<file path="src/rtl/usb_tx_line_encoder.sv">
`default_nettype none
// ============================================================================
//  Module   : usb_tx_line_encoder
//  Brief    : USB full-speed serial back end. Takes one bit per bit-time
//             from the byte register, applies bit stuffing and NRZI, and
//             drives D+/D- including the SE0/SE0/J end-of-packet sequence.
//             Produces the byte register shift strobe and byte-boundary pulse.
//  Revision : 1.0 - initial release
// ============================================================================
module usb_tx_line_encoder #(
  parameter int CLKS_PER_BIT = 4
) (
  input  logic clk,
  input  logic n_rst,
  input  logic tx_active,
  input  logic eop_req,
  input  logic serial_in,
  output logic shift_enable,
  output logic byte_done,
  output logic eop_done,
  output logic busy,
  output logic d_plus,
  output logic d_minus
);

  localparam int                    c_TIMER_W   = $clog2(CLKS_PER_BIT);
  localparam logic [c_TIMER_W-1:0]  c_TIMER_MAX = c_TIMER_W'(CLKS_PER_BIT - 1);
  localparam logic [2:0]            c_STUFF_RUN = 3'd6;

  typedef enum logic [1:0] {
    S_IDLE    = 2'd0,
    S_TX      = 2'd1,
    S_EOP_SE0 = 2'd2,
    S_EOP_J   = 2'd3
  } state_t;

  state_t                r_state,  w_state_nxt;
  logic [c_TIMER_W-1:0]  r_timer,  w_timer_nxt;
  logic [2:0]            r_ones,   w_ones_nxt;   // consecutive ones on the line
  logic [2:0]            r_bits,   w_bits_nxt;   // data bit index in byte / SE0 bit-time count
  logic                  r_dp,     w_dp_nxt;
  logic                  r_dm,     w_dm_nxt;
  logic                  w_boundary;

  assign w_boundary = (r_timer == c_TIMER_MAX);

  // State, bit timer, counters and registered line pair
  always_ff @(posedge clk or negedge n_rst) begin
    if (!n_rst) begin
      r_state <= S_IDLE;
      r_timer <= '0;
      r_ones  <= '0;
      r_bits  <= '0;
      r_dp    <= 1'b1;
      r_dm    <= 1'b0;
    end else begin
      r_state <= w_state_nxt;
      r_timer <= w_timer_nxt;
      r_ones  <= w_ones_nxt;
      r_bits  <= w_bits_nxt;
      r_dp    <= w_dp_nxt;
      r_dm    <= w_dm_nxt;
    end
  end

  // Next-state, next line level and same-clk strobes evaluated on bit boundaries
  always_comb begin
    w_state_nxt  = r_state;
    w_timer_nxt  = w_boundary ? '0 : r_timer + c_TIMER_W'(1);
    w_ones_nxt   = r_ones;
    w_bits_nxt   = r_bits;
    w_dp_nxt     = r_dp;
    w_dm_nxt     = r_dm;
    shift_enable = 1'b0;
    byte_done    = 1'b0;
    eop_done     = 1'b0;

    case (r_state)
      S_IDLE: begin
        w_timer_nxt = '0;
        w_ones_nxt  = '0;
        w_bits_nxt  = '0;
        w_dp_nxt    = 1'b1;
        w_dm_nxt    = 1'b0;
        if (tx_active) begin
          w_state_nxt = S_TX;
        end
      end

      S_TX: begin
        if (!tx_active) begin
          // Abort: back to idle J immediately, no EOP
          w_state_nxt = S_IDLE;
          w_timer_nxt = '0;
          w_ones_nxt  = '0;
          w_bits_nxt  = '0;
          w_dp_nxt    = 1'b1;
          w_dm_nxt    = 1'b0;
        end else if (w_boundary) begin
          if (r_ones == c_STUFF_RUN) begin
            // Stuffed zero: toggle without consuming a data bit
            w_dp_nxt   = ~r_dp;
            w_dm_nxt   = ~r_dm;
            w_ones_nxt = '0;
          end else if (eop_req && (r_bits == 3'd0)) begin
            w_state_nxt = S_EOP_SE0;
            w_timer_nxt = '0;
            w_dp_nxt    = 1'b0;
            w_dm_nxt    = 1'b0;
          end else begin
            shift_enable = 1'b1;
            byte_done    = (r_bits == 3'd7);
            w_bits_nxt   = r_bits + 3'd1;
            if (serial_in) begin
              w_ones_nxt = r_ones + 3'd1;
            end else begin
              w_dp_nxt   = ~r_dp;
              w_dm_nxt   = ~r_dm;
              w_ones_nxt = '0;
            end
          end
        end
      end

      S_EOP_SE0: begin
        if (w_boundary) begin
          if (r_bits == 3'd1) begin
            w_state_nxt = S_EOP_J;
            w_bits_nxt  = '0;
            w_dp_nxt    = 1'b1;
            w_dm_nxt    = 1'b0;
          end else begin
            w_bits_nxt  = r_bits + 3'd1;
          end
        end
      end

      S_EOP_J: begin
        if (w_boundary) begin
          eop_done    = 1'b1;
          w_state_nxt = S_IDLE;
          w_timer_nxt = '0;
          w_ones_nxt  = '0;
          w_bits_nxt  = '0;
        end
      end

      default: begin
        w_state_nxt = S_IDLE;
      end
    endcase
  end

  assign busy    = (r_state != S_IDLE);
  assign d_plus  = r_dp;
  assign d_minus = r_dm;

endmodule
`default_nettype wire

</file>
<file path="config.mk">
export PLATFORM = asap7
export DESIGN_NAME = usb_tx_line_encoder
export DESIGN_NICKNAME = d
export VERILOG_FILES = /design/src/rtl/usb_tx_line_encoder.sv
export SDC_FILE = /design/constraint.sdc
export NUM_CORES = 1
export LEC_CHECK = 0
export ABC_AREA = 1
export BUFFER_PORTS_ARGS = -buffer_cell BUFx4_ASAP7_75t_R
export CAP_MARGIN = 5
export CORE_MARGIN = 1
export CORE_UTILIZATION = 55
export CORNER = BC
export CTS_BUF_LIST = BUFx4_ASAP7_75t_R BUFx8_ASAP7_75t_R
export CTS_CLUSTER_DIAMETER = 15
export DETAILED_ROUTE_END_ITERATION = 16
export HOLD_SLACK_MARGIN = 5.0
export PLACE_DENSITY = 0.86
export SLEW_MARGIN = 0
export SYNTH_ARGS = -nofsm -noshare
export SYNTH_HDL_FRONTEND = slang
export SYNTH_SLANG_ARGS = --single-unit
</file>
<file path="constraint.sdc">
# times in ps, capacitances in fF
create_clock -name clk -period 195 [get_ports clk]
set_clock_uncertainty 5 [all_clocks]
set_input_delay 29.25 -clock clk [delete_from_list [all_inputs] [get_ports clk]]
set_output_delay 29.25 -clock clk [all_outputs]
set_load 2 [all_outputs]
</file>
### Word-level counts from Yosys, hierarchy flattened

Cells that the tools add are included.

| storage, ports and cells | value |
|---|---|
| output and inout bits | 6 |
| logic and storage cells | 96 |
| bits in read-only memories | 0 |
| input port bits | 5 |
| RAM bits | 0 |
| latch bits | 0 |
| memories kept | 0 |
| register bits | 12 |

| operators by class | value |
|---|---|
| multipliers | 0 |
| bitwise gates (word level) | 2 |
| shift-type cells | 0 |
| $lt $le $gt $ge | 0 |
| reduce and logical (&&, ||, !) cells | 10 |
| multiplexer cells | 58 |
| $add $sub $neg | 3 |
| div/mod/pow operators | 0 |
| equal/unequal tests | 17 |

Operator list:

| kind | number |
|---|---|
| 3-bit 2-to-1 mux | 12 |
| 2-bit 2-to-1 mux | 14 |
| 1-bit 2-to-1 mux | 26 |
| 3-bit inequality test (second input constant) | 4 |
| 3-bit one-hot mux with 4 select lines | 1 |
| 5-bit AND reduction | 2 |
| 3-bit one-hot mux with 3 select lines | 1 |
| 2-bit inequality test (second input constant) | 4 |
| 2-bit one-hot mux with 4 select lines | 1 |
| 7-bit AND reduction | 1 |
| 3-bit by 1-bit adder with 3-bit output (second input constant) | 2 |
| 2-bit == test (second input constant) | 3 |
| 3-bit == test (second input constant) | 2 |
| 1-bit one-hot mux with 3 select lines | 2 |
| 2-bit one-hot mux with 3 select lines | 1 |
| 3-bit nonzero test | 2 |
| 5-bit inequality test (second input constant) | 1 |
| 4-bit inequality test (second input constant) | 1 |
| 4-bit AND reduction | 1 |
| 3-bit by 1-bit == test with 1-bit output (second input constant) | 1 |
| 3-bit logical NOT | 1 |
| 2-bit by 1-bit adder with 2-bit output (second input constant) | 1 |
| 2-bit by 1-bit == test with 1-bit output (second input constant) | 1 |
| 2-bit logical NOT | 1 |
| 3 further kinds | 4 |

### Depth between registers and ports, before layout

Gate-level depths: netlist (run 1).

| logic depth | value |
|---|---|
| depth after elaboration | 7 |
| mapped depth | 9 |
| gate-level depth less buffers | 8 |

### Worst setup path before layout (run 1)

No wires, ideal clock.

| timing | value |
|---|---|
| path type | flip-flop to flip-flop |
| from | reg r_bits[2] |
| to | reg r_bits[0] |
| slack | 24.2 ps |
| stages on the path, launching flop included | 7 |
| period minus slack after synthesis | 170.8 ps |
| library setup time | 14.7 ps |
| data arrival time | 151.1 ps |
| buffers on the path | 0 |
| data required time | 175.3 ps |
| path through | DFFASRHQNx1 NAND2x1 NOR2x2 AOI21x1 OAI21x1 NAND2x1 OA21x2 |

| between the ends | value |
|---|---|
| cells in the longest elaborated chain, start to end | 4 |
| elaborated cells on any way between the ends | 8 |
| those cells by class | 2 x eq/ne; 3 x mux; 3 x reduce/logical |

RTL lines:

| what | RTL line | source |
|---|---|---|
| start, declared | 40 | `logic [2:0] r_bits, w_bits_nxt;` |
| start signal, assigned | 60 | `r_bits <= w_bits_nxt;` |
| 3-bit by 1-bit == test with 1-bit output / 3-bit logical NOT (equally long branches) | 127, 105 |  |
| 3-bit 2-to-1 mux / 1-bit logical AND (equally long branches) | 127, 105 |  |
| 3-bit 2-to-1 mux / 3-bit inequality test (equally long branches) | -- |  |
| 3-bit one-hot mux with 4 select lines / 5-bit AND reduction (equally long branches) | -- |  |

Several ways; a longest one is shown, not always the timed one. The select of a mux whose other input is x is not followed.
A chain may end at the register's enable or synchronous reset.

### Final worst setup path (run 1)

| timing | value |
|---|---|
| from | reg r_state[1] |
| to | out byte_done |

| between the ends | value |
|---|---|
| cells in the longest elaborated chain, start to end | 2 |

RTL lines:

| what | RTL line | source |
|---|---|---|
| start, declared | 37 | `state_t r_state, w_state_nxt;` |
| start signal, assigned | 57 | `r_state <= w_state_nxt;` |
| 2-bit by 1-bit == test with 1-bit output | 78 | `case (r_state)` |
| 1-bit 2-to-1 mux | 78 |  |
| end, declared | 19 | `output logic byte_done,` |

Every way passes these cells.

==> metrics.md, run 1 <==
| Metric | Value |
|---|---|
| Sum of negative setup slack | `-5.44 ps` |
| Nets@finish | `162` |
| Power share of the clock group | `0.080` |
| Area grow syn2layout | `27.6%` |
| DP Area | `18.3 sq um` |
| Fraction of layout cells with a size suffix above 1 | `0.452` |
| Slew Viols, Final | `0` |
| Area of the mapped netlist | `15.8 sq um` |
| CTS Root Buffer Type | `BUFx4` |
| Worst skew pair latency | `36 ps` |
| CP Max Fanout | `4` |
| Clk slew on worst S/H paths | `12 ps` |
| Peak supply drop | `18.2 mV` |
| Ant diodes | `0` |
| DIE WIDTH | `7.36 microns` |
| XOR/XNOR share of the synthesized area | `0.0416` |
| DRC viols | `0` |
| Post-synthesis adder-cell area fraction | `0` |
| Synthesis Warnings | `1` |
| Final wirelength | `277 microns` |
| Cell internal pwr | `0.437 mW` |
| Number of global-route vias before repair | `1043` |
| Part of the power in combinational logic | `0.721` |
| Number of nets with antenna violations after routing | `0` |
| Register area | `4.55 sq um` |
| Crit-path cells | `BUFx3 -> INVx8 -> NOR2x2 -> NAND2x2 -> INVx6 -> AND5x2 -> BUFx6f` |
| RSZ-0062 raised after global routing | `true` |
| Starting density of the core | `0.581` |
| Sink Count | `12` |
| Die Y | `7.36 microns` |
| Worst Setup Start Kind | `flip-flop` |
| Fmax | `5020 MHz` |
| Leading cell type in the layout, fill and taps excluded | `BUFx3` |
| Power density cells | `41600 nW/um^2` |
| Hold Fails Final Rpt | `0` |
| First-pass GRT wire length | `470 microns` |
| Vias | `1118` |
| Total power | `0.838 mW` |
| Global placer's final weighted congestion | `0.489` |
| Crit Path Class | `reg -> out` |
| Worst EP arrival | `165 ps` |
| Post-DR vias/cell | `5.79` |
| Fillcell total | `155` |
| Number of CTS-inserted buffers | `3` |
| HPWL after DPL | `204 microns` |
| Crit path time final | `199 ps` |
| FP Rows | `19` |
| CP Capture Type | `output pin` |
| Wire per inst | `1.44 microns` |
| Post-synthesis compound-gate area fraction | `0.147` |
| Most frequent cells in the layout | `BUFx3, NAND2x1, DFFASRHQNx1, TIEHIx1, BUFx4` |
| Worst slew pin tran | `45.4 ps` |
| Post-synthesis simple-gate area fraction | `0.425` |
| Drt pass-1 iters | `2` |
| Avg Synthesized Cell Area | `0.138 sq um` |
| #FFs+latches synth | `12` |
| Failing checks | `setup timing` |
| CTS tree | `done` |
| DR iter-0 viols | `13` |
| Buffers on Ports | `10` |
| Core area | `27.1 sq um` |
| Fin crit share | `1.02` |
| Die footprint | `54.1 sq um` |
| Reg2Reg Depth | `7` |
| Fin worst setup slack | `-4.28 ps` |
| Final Setup Violations | `2` |
| Switching Share | `0.478` |
| Htree depth | `1` |
| Max_cap viols | `0` |
| Sequential power share | `0.199` |
| Synth unique cells | `29` |
| GRT Util Overall | `0.0720` |
| Cells after synthesis | `114` |
| Final Cell Area | `20.1 sq um` |
| Sequential share of the synthesized area | `0.288` |
| Slew HR | `0.858` |
| Largest family of logic cells by synthesized area | `simple AND/OR/NAND/NOR gates` |
| Leak | `12.5 nW` |
| Min-Delay Path Class | `in -> async` |
| Crit path max-delay cell type | `DFFASRHQNx1` |
| Switch Pwr | `0.401 mW` |
| Req. time, crit path | `161 ps` |
| Status | `finished, violations left` |
| Gr ovfl total | `0` |
| Largest net degree at the start of global routing | `13` |
| Crit-path max cell delay | `39 ps` |
| Multi-input gate area | `9.86 sq um` |
| I/O pins | `11` |
| Max clock buf depth | `2` |
| Dpl ws | `7.66 ps` |
[cells by family (layout without fill, tap and decap cells)]
kind of cell,count (synthesis),in the layout
AOI/OAI and AO/OA,21,21
xor gates and xnor gates,4,4
buffers and inverters,16,46
DFF,12,12
other,1,12
and+or+nand+nor,60,60
[per-stage QoR]
stage / instances / utilization / hold WS, ps
4_1_cts: 192 / 0.738 / 18.4
5_1_grt: 193 / 0.742 / 19.0
2_1_floorplan: 125 / - / -1.54
3_3_place_gp: 175 / 0.675 / 33.3
6_report: 193 / 0.742 / 18.8
3_5_place_dp: 175 / 0.675 / 33.7
[worst max-delay path, delay by kind of cell (launching register included)]
family	cells	cell delay [ps]
buffers and inverters	4	45
AND/OR/NAND/NOR	3	43
flip-flops	1	39
[final timing paths]
path / start / end / slack (ps)
worst max-delay path: r_state[1] / byte_done / -4
worst min-delay path: n_rst / d_minus / 19
worst max register to register: r_state[0] / r_bits[0] / 6
worst min register to register: r_timer[0] / r_timer[1] / 40
max in group asynchronous: n_rst / d_plus / 142
min in group clk: serial_in / r_ones[2] / 19
[Yosys cell counts (all sizes together)]
| library cell | instances | area share |
|---|---|---|
| AND2 | 4 | 0.022 |
| AND3 | 4 | 0.022 |
| AND4 | 2 | 0.013 |
| AND5 | 1 | 0.0074 |
| AO21 | 3 | 0.018 |
| AOI21 | 5 | 0.037 |
| BUF | 7 | 0.055 |
| DFFASRHQN | 12 | 0.29 |
| INV | 9 | 0.041 |
| NAND2 | 24 | 0.16 |
| NAND3 | 8 | 0.081 |
| NOR2 | 16 | 0.11 |
| OA21 | 4 | 0.026 |
| OAI21 | 9 | 0.067 |
| OR2 | 1 | 0.0055 |
| TIEHI | 1 | 0.0028 |
| XNOR2 | 1 | 0.010 |
| XOR2 | 3 | 0.031 |
[power groups by stage]
stage               Combinational [mW]  Clock (mW)  Sequential (mW)
floorplan                        0.507           0            0.164
global placement                 0.528           0            0.180
detailed placement               0.535           0            0.181
CTS                              0.594      0.0678            0.167
global route                     0.624      0.0707            0.169
finish                           0.604      0.0668            0.167
[cell type report]
cell class | instances | area share
Tap cell | 38 | 0.0550
Timing Repair Buffer | 34 | 0.156
Clock buffer | 3 | 0.0152
Inverter | 9 | 0.0319
Sequential cell | 12 | 0.226
Tie cell | 12 | 0.0261
Multi-Input combinational cell | 85 | 0.489
[flip-flops by register name, indices dropped and copies added (netlist names)]
| register | cells |
|---|---|
| r_bits | 3 |
| r_ones | 3 |
| r_state | 2 |
| r_timer | 2 |
| d_minus | 1 |
| d_plus | 1 |
[what timing repair did]
item,CTS,global route
hold buffers,2,0
setup buffers,13,1
endpoints found under the hold margin,12,0
gates resized for setup,4,0
setup endpoints to repair,3,3
pin swaps,7,0
[per-layer routing]
layer | track usage | vias up | wire length, microns
M4 | 0.0193 | 11 | 22
M2 | 0.154 | 610 | 101
M5 | 0.0288 | 0 | 9
M3 | 0.148 | 63 | 144
M6 | 0 | 0 | 0
M1 | - | 434 | -
M7 | 0 | - | 0
Note: power is estimated with default switching activity, not from simulation.
==> run 2, diff against run 1 <==
--- a/config.mk
+++ b/config.mk
@@ -5,8 +5,6 @@
 export SDC_FILE = /design/constraint.sdc
 export NUM_CORES = 1
 export LEC_CHECK = 0
-export ABC_AREA = 1
-export BUFFER_PORTS_ARGS = -buffer_cell BUFx4_ASAP7_75t_R
 export CAP_MARGIN = 5
 export CORE_MARGIN = 1
 export CORE_UTILIZATION = 55
@@ -14,8 +12,9 @@
 export CTS_BUF_LIST = BUFx4_ASAP7_75t_R BUFx8_ASAP7_75t_R
 export CTS_CLUSTER_DIAMETER = 15
 export DETAILED_ROUTE_END_ITERATION = 16
+export DONT_BUFFER_PORTS = 1
 export HOLD_SLACK_MARGIN = 5.0
-export PLACE_DENSITY = 0.86
+export PLACE_DENSITY = 0.83
 export SLEW_MARGIN = 0
 export SYNTH_ARGS = -nofsm -noshare
 export SYNTH_HDL_FRONTEND = slang
==> run 2 against run 1 <==
Against the previous run: the run now ends clean; final cell count is 19% lower; synthesized area decreased by 22%; clock power increased by 39%; combinational power is 45% lower; global-route usage decreased by 0.54 points; sequential power decreased by 18%; critical endpoint unchanged; critical path type unchanged; synthesized cell count decreased by 17%; largest cell class unchanged; flip-flop and latch count did not move.
==> metrics.md, run 2 <==
| Metric | Value |
|---|---|
| Status | `finished clean` |
| Starting density of the core | `0.571` |
| GRT Util Overall | `0.0666` |
| Post-DR vias/cell | `6.06` |
| Nets@finish | `128` |
| Area leader, netlist | `DFFASRHQNx1` |
| Resized Gates After CTS | `0` |
| FP Rows | `17` |
| Worst skew pair latency | `36 ps` |
| #FFs+latches synth | `12` |
| DR WL M3 | `115 microns` |
| Most frequent cells in the layout | `DFFASRHQNx1, TIEHIx1, INVx1` |
| Cells after synthesis | `95` |
| Crit path time final | `191 ps` |
| Crit-path cells | `NOR2x1 -> NAND2x1 -> AND5x1` |
| Power share of the clock group | `0.166` |
| Core area | `21.6 sq um` |
| DP Area | `14.0 sq um` |
| Synth top area cells | `DFFASRHQNx1, NOR2x1, OA21x2` |
| Max_cap viols | `0` |
| Global placer's final weighted congestion | `0.493` |
| Die footprint | `45.3 sq um` |
| Max clock buf depth | `2` |
| Fmax | `5240 MHz` |
| CTS Root Buffer Type | `BUFx4` |
| Drt pass-1 iters | `2` |
| Gr ovfl total | `0` |
| Min-Delay Path Class | `in -> reg` |
| Top_reg_cell synth | `DFFASRHQNx1` |
| Synth unique cells | `29` |
| Avg Synthesized Cell Area | `0.130 sq um` |
| Die Y | `6.73 microns` |
| CP Capture Type | `output pin` |
| DRC viols | `0` |
| Number of global-route vias before repair | `872` |
| Hold Fails Final Rpt | `0` |
| Clk slew on worst S/H paths | `13 ps` |
| Worst slew pin tran | `36.4 ps` |
| Cell internal pwr | `0.327 mW` |
| Ant diodes | `0` |
| Fraction of layout cells with a size suffix above 1 | `0.393` |
| Most common cell in the synthesized netlist | `DFFASRHQNx1` |
| Leak | `8.06 nW` |
| Req. time, crit path | `161 ps` |
| Vias | `946` |
| Largest registers | `r_bits x3, r_ones x3` |
| CTS tree | `done` |
| Bufs and invs on worst path | `0` |
| DIE WIDTH | `6.73 microns` |
| Largest net degree at the start of global routing | `12` |
| Fin crit share | `0.979` |
| Final wirelength | `224 microns` |
| Area of the mapped netlist | `12.3 sq um` |
| Number of CTS-inserted buffers | `3` |
| Switch Pwr | `0.234 mW` |
| Final Setup Violations | `0` |
| Final Cell Area | `15.1 sq um` |
| HPWL after DPL | `170 microns` |
| I/O pins | `11` |
| Sum of negative setup slack | `0 ps` |
| Worst EP arrival | `157 ps` |
| Part of the power in combinational logic | `0.591` |
| Power density cells | `37100 nW/um^2` |
| DR iter-0 viols | `8` |
| Switching Share | `0.417` |
| Top delay family on crit path | `simple AND/OR/NAND/NOR gates` |
| Crit Path Class | `reg -> out` |
| Crit path max-delay cell type | `DFFASRHQNx1` |
| Sink Count | `12` |
| RSZ-0062 raised after global routing | `false` |
| Number of nets with antenna violations after routing | `0` |
| Sequential share of the synthesized area | `0.369` |
| CP Max Fanout | `4` |
| Sequential power share | `0.244` |
| M2 wire length | `76 microns` |
| Total power | `0.561 mW` |
| Peak supply drop | `11.7 mV` |
| Synthesis Warnings | `1` |
| Area grow syn2layout | `23.0%` |
| Routed wl M4 | `20 microns` |
| Crit-path max cell delay | `52 ps` |
| Htree depth | `1` |
| First-pass GRT wire length | `368 microns` |
| Slew Viols, Final | `0` |
| Worst Setup Start Kind | `flip-flop` |
| Post-synth top cells | `DFFASRHQNx1, INVx1, NOR2x1, OA21x2, NAND2x1` |
| Slew HR | `0.886` |
| Wire per inst | `1.44 microns` |
| Top sig layer | `M5` |
| Buffers on Ports | `0` |
| Post-synthesis async set-or-reset flop share | `1.00` |
| Yosys top cell area share | `0.369` |
## run 2: final cells by class
class | instances | area, sq um
Clock buffer | 4 | 0.481
Fill cell | 116 | 6.42
Inverter | 12 | 0.539
Multi-Input combinational cell | 67 | 6.78
Sequential cell | 12 | 4.55
Tap cell | 34 | 0.991
Tie cell | 12 | 0.525
Timing Repair Buffer | 15 | 1.28
## run 2: path summary, 6_finish.rpt
check | start | endpoint | slack, ps | cells after the start
worst min register to register | d_plus | d_plus | 44 | 2
worst max-delay path | r_ones[1] | byte_done | 4 | 3
max in group asynchronous | n_rst | r_ones[2] | 136 | 5
worst min-delay path | tx_active | r_timer[0] | 10 | 2
worst max register to register | r_state[1] | r_ones[0] | 13 | 6
min in group asynchronous | n_rst | d_plus | 14 | 4
## run 2: routing by layer
metal	vias up	global-route usage
M1	362	-
M2	513	0.135
M3	59	0.139
M4	12	0.0155
M5	0	0.0348
M6	0	0
M7	-	0
## run 2: kinds of logic after synthesis
| kind of cell | count (synthesis) | share of synthesized area |
|---|---|---|
| and+or+nand+nor | 37 | 0.283 |
| AOI/OAI and AO/OA | 29 | 0.254 |
| buffers and inverters | 15 | 0.0769 |
| DFF | 12 | 0.369 |
| xor gates and xnor gates | 1 | 0.0130 |
| other | 1 | 0.00355 |
## run 2: timing repair
action,4_1_cts,5_1_grt
pin swaps,0,0
endpoints found under the hold margin,13,0
endpoints found under the setup margin,1,1
gates cloned,0,0
setup buffers,1,1
hold buffers,6,0
## run 2: metrics by stage
step / setup WS [ps] / hold WS, ps / instances / util
floorplan: 10.4 / -1.54 / 106 / -
global placement: 15.8 / 1.54 / 144 / 0.649
detailed placement: 14.3 / 1.45 / 144 / 0.649
CTS: 0.112 / 9.92 / 155 / 0.696
global route: 0.729 / 9.86 / 156 / 0.703
finish: 4.15 / 10.2 / 156 / 0.703
## run 2: power groups by stage
stage / combinational, mW / clock, mW / sequential [mW]
5_1_grt: 0.343 / 0.0952 / 0.138
6_report: 0.332 / 0.0931 / 0.137
3_5_place_dp: 0.296 / 0 / 0.149
3_3_place_gp: 0.292 / 0 / 0.149
4_1_cts: 0.312 / 0.0938 / 0.143
2_1_floorplan: 0.282 / 0 / 0.136
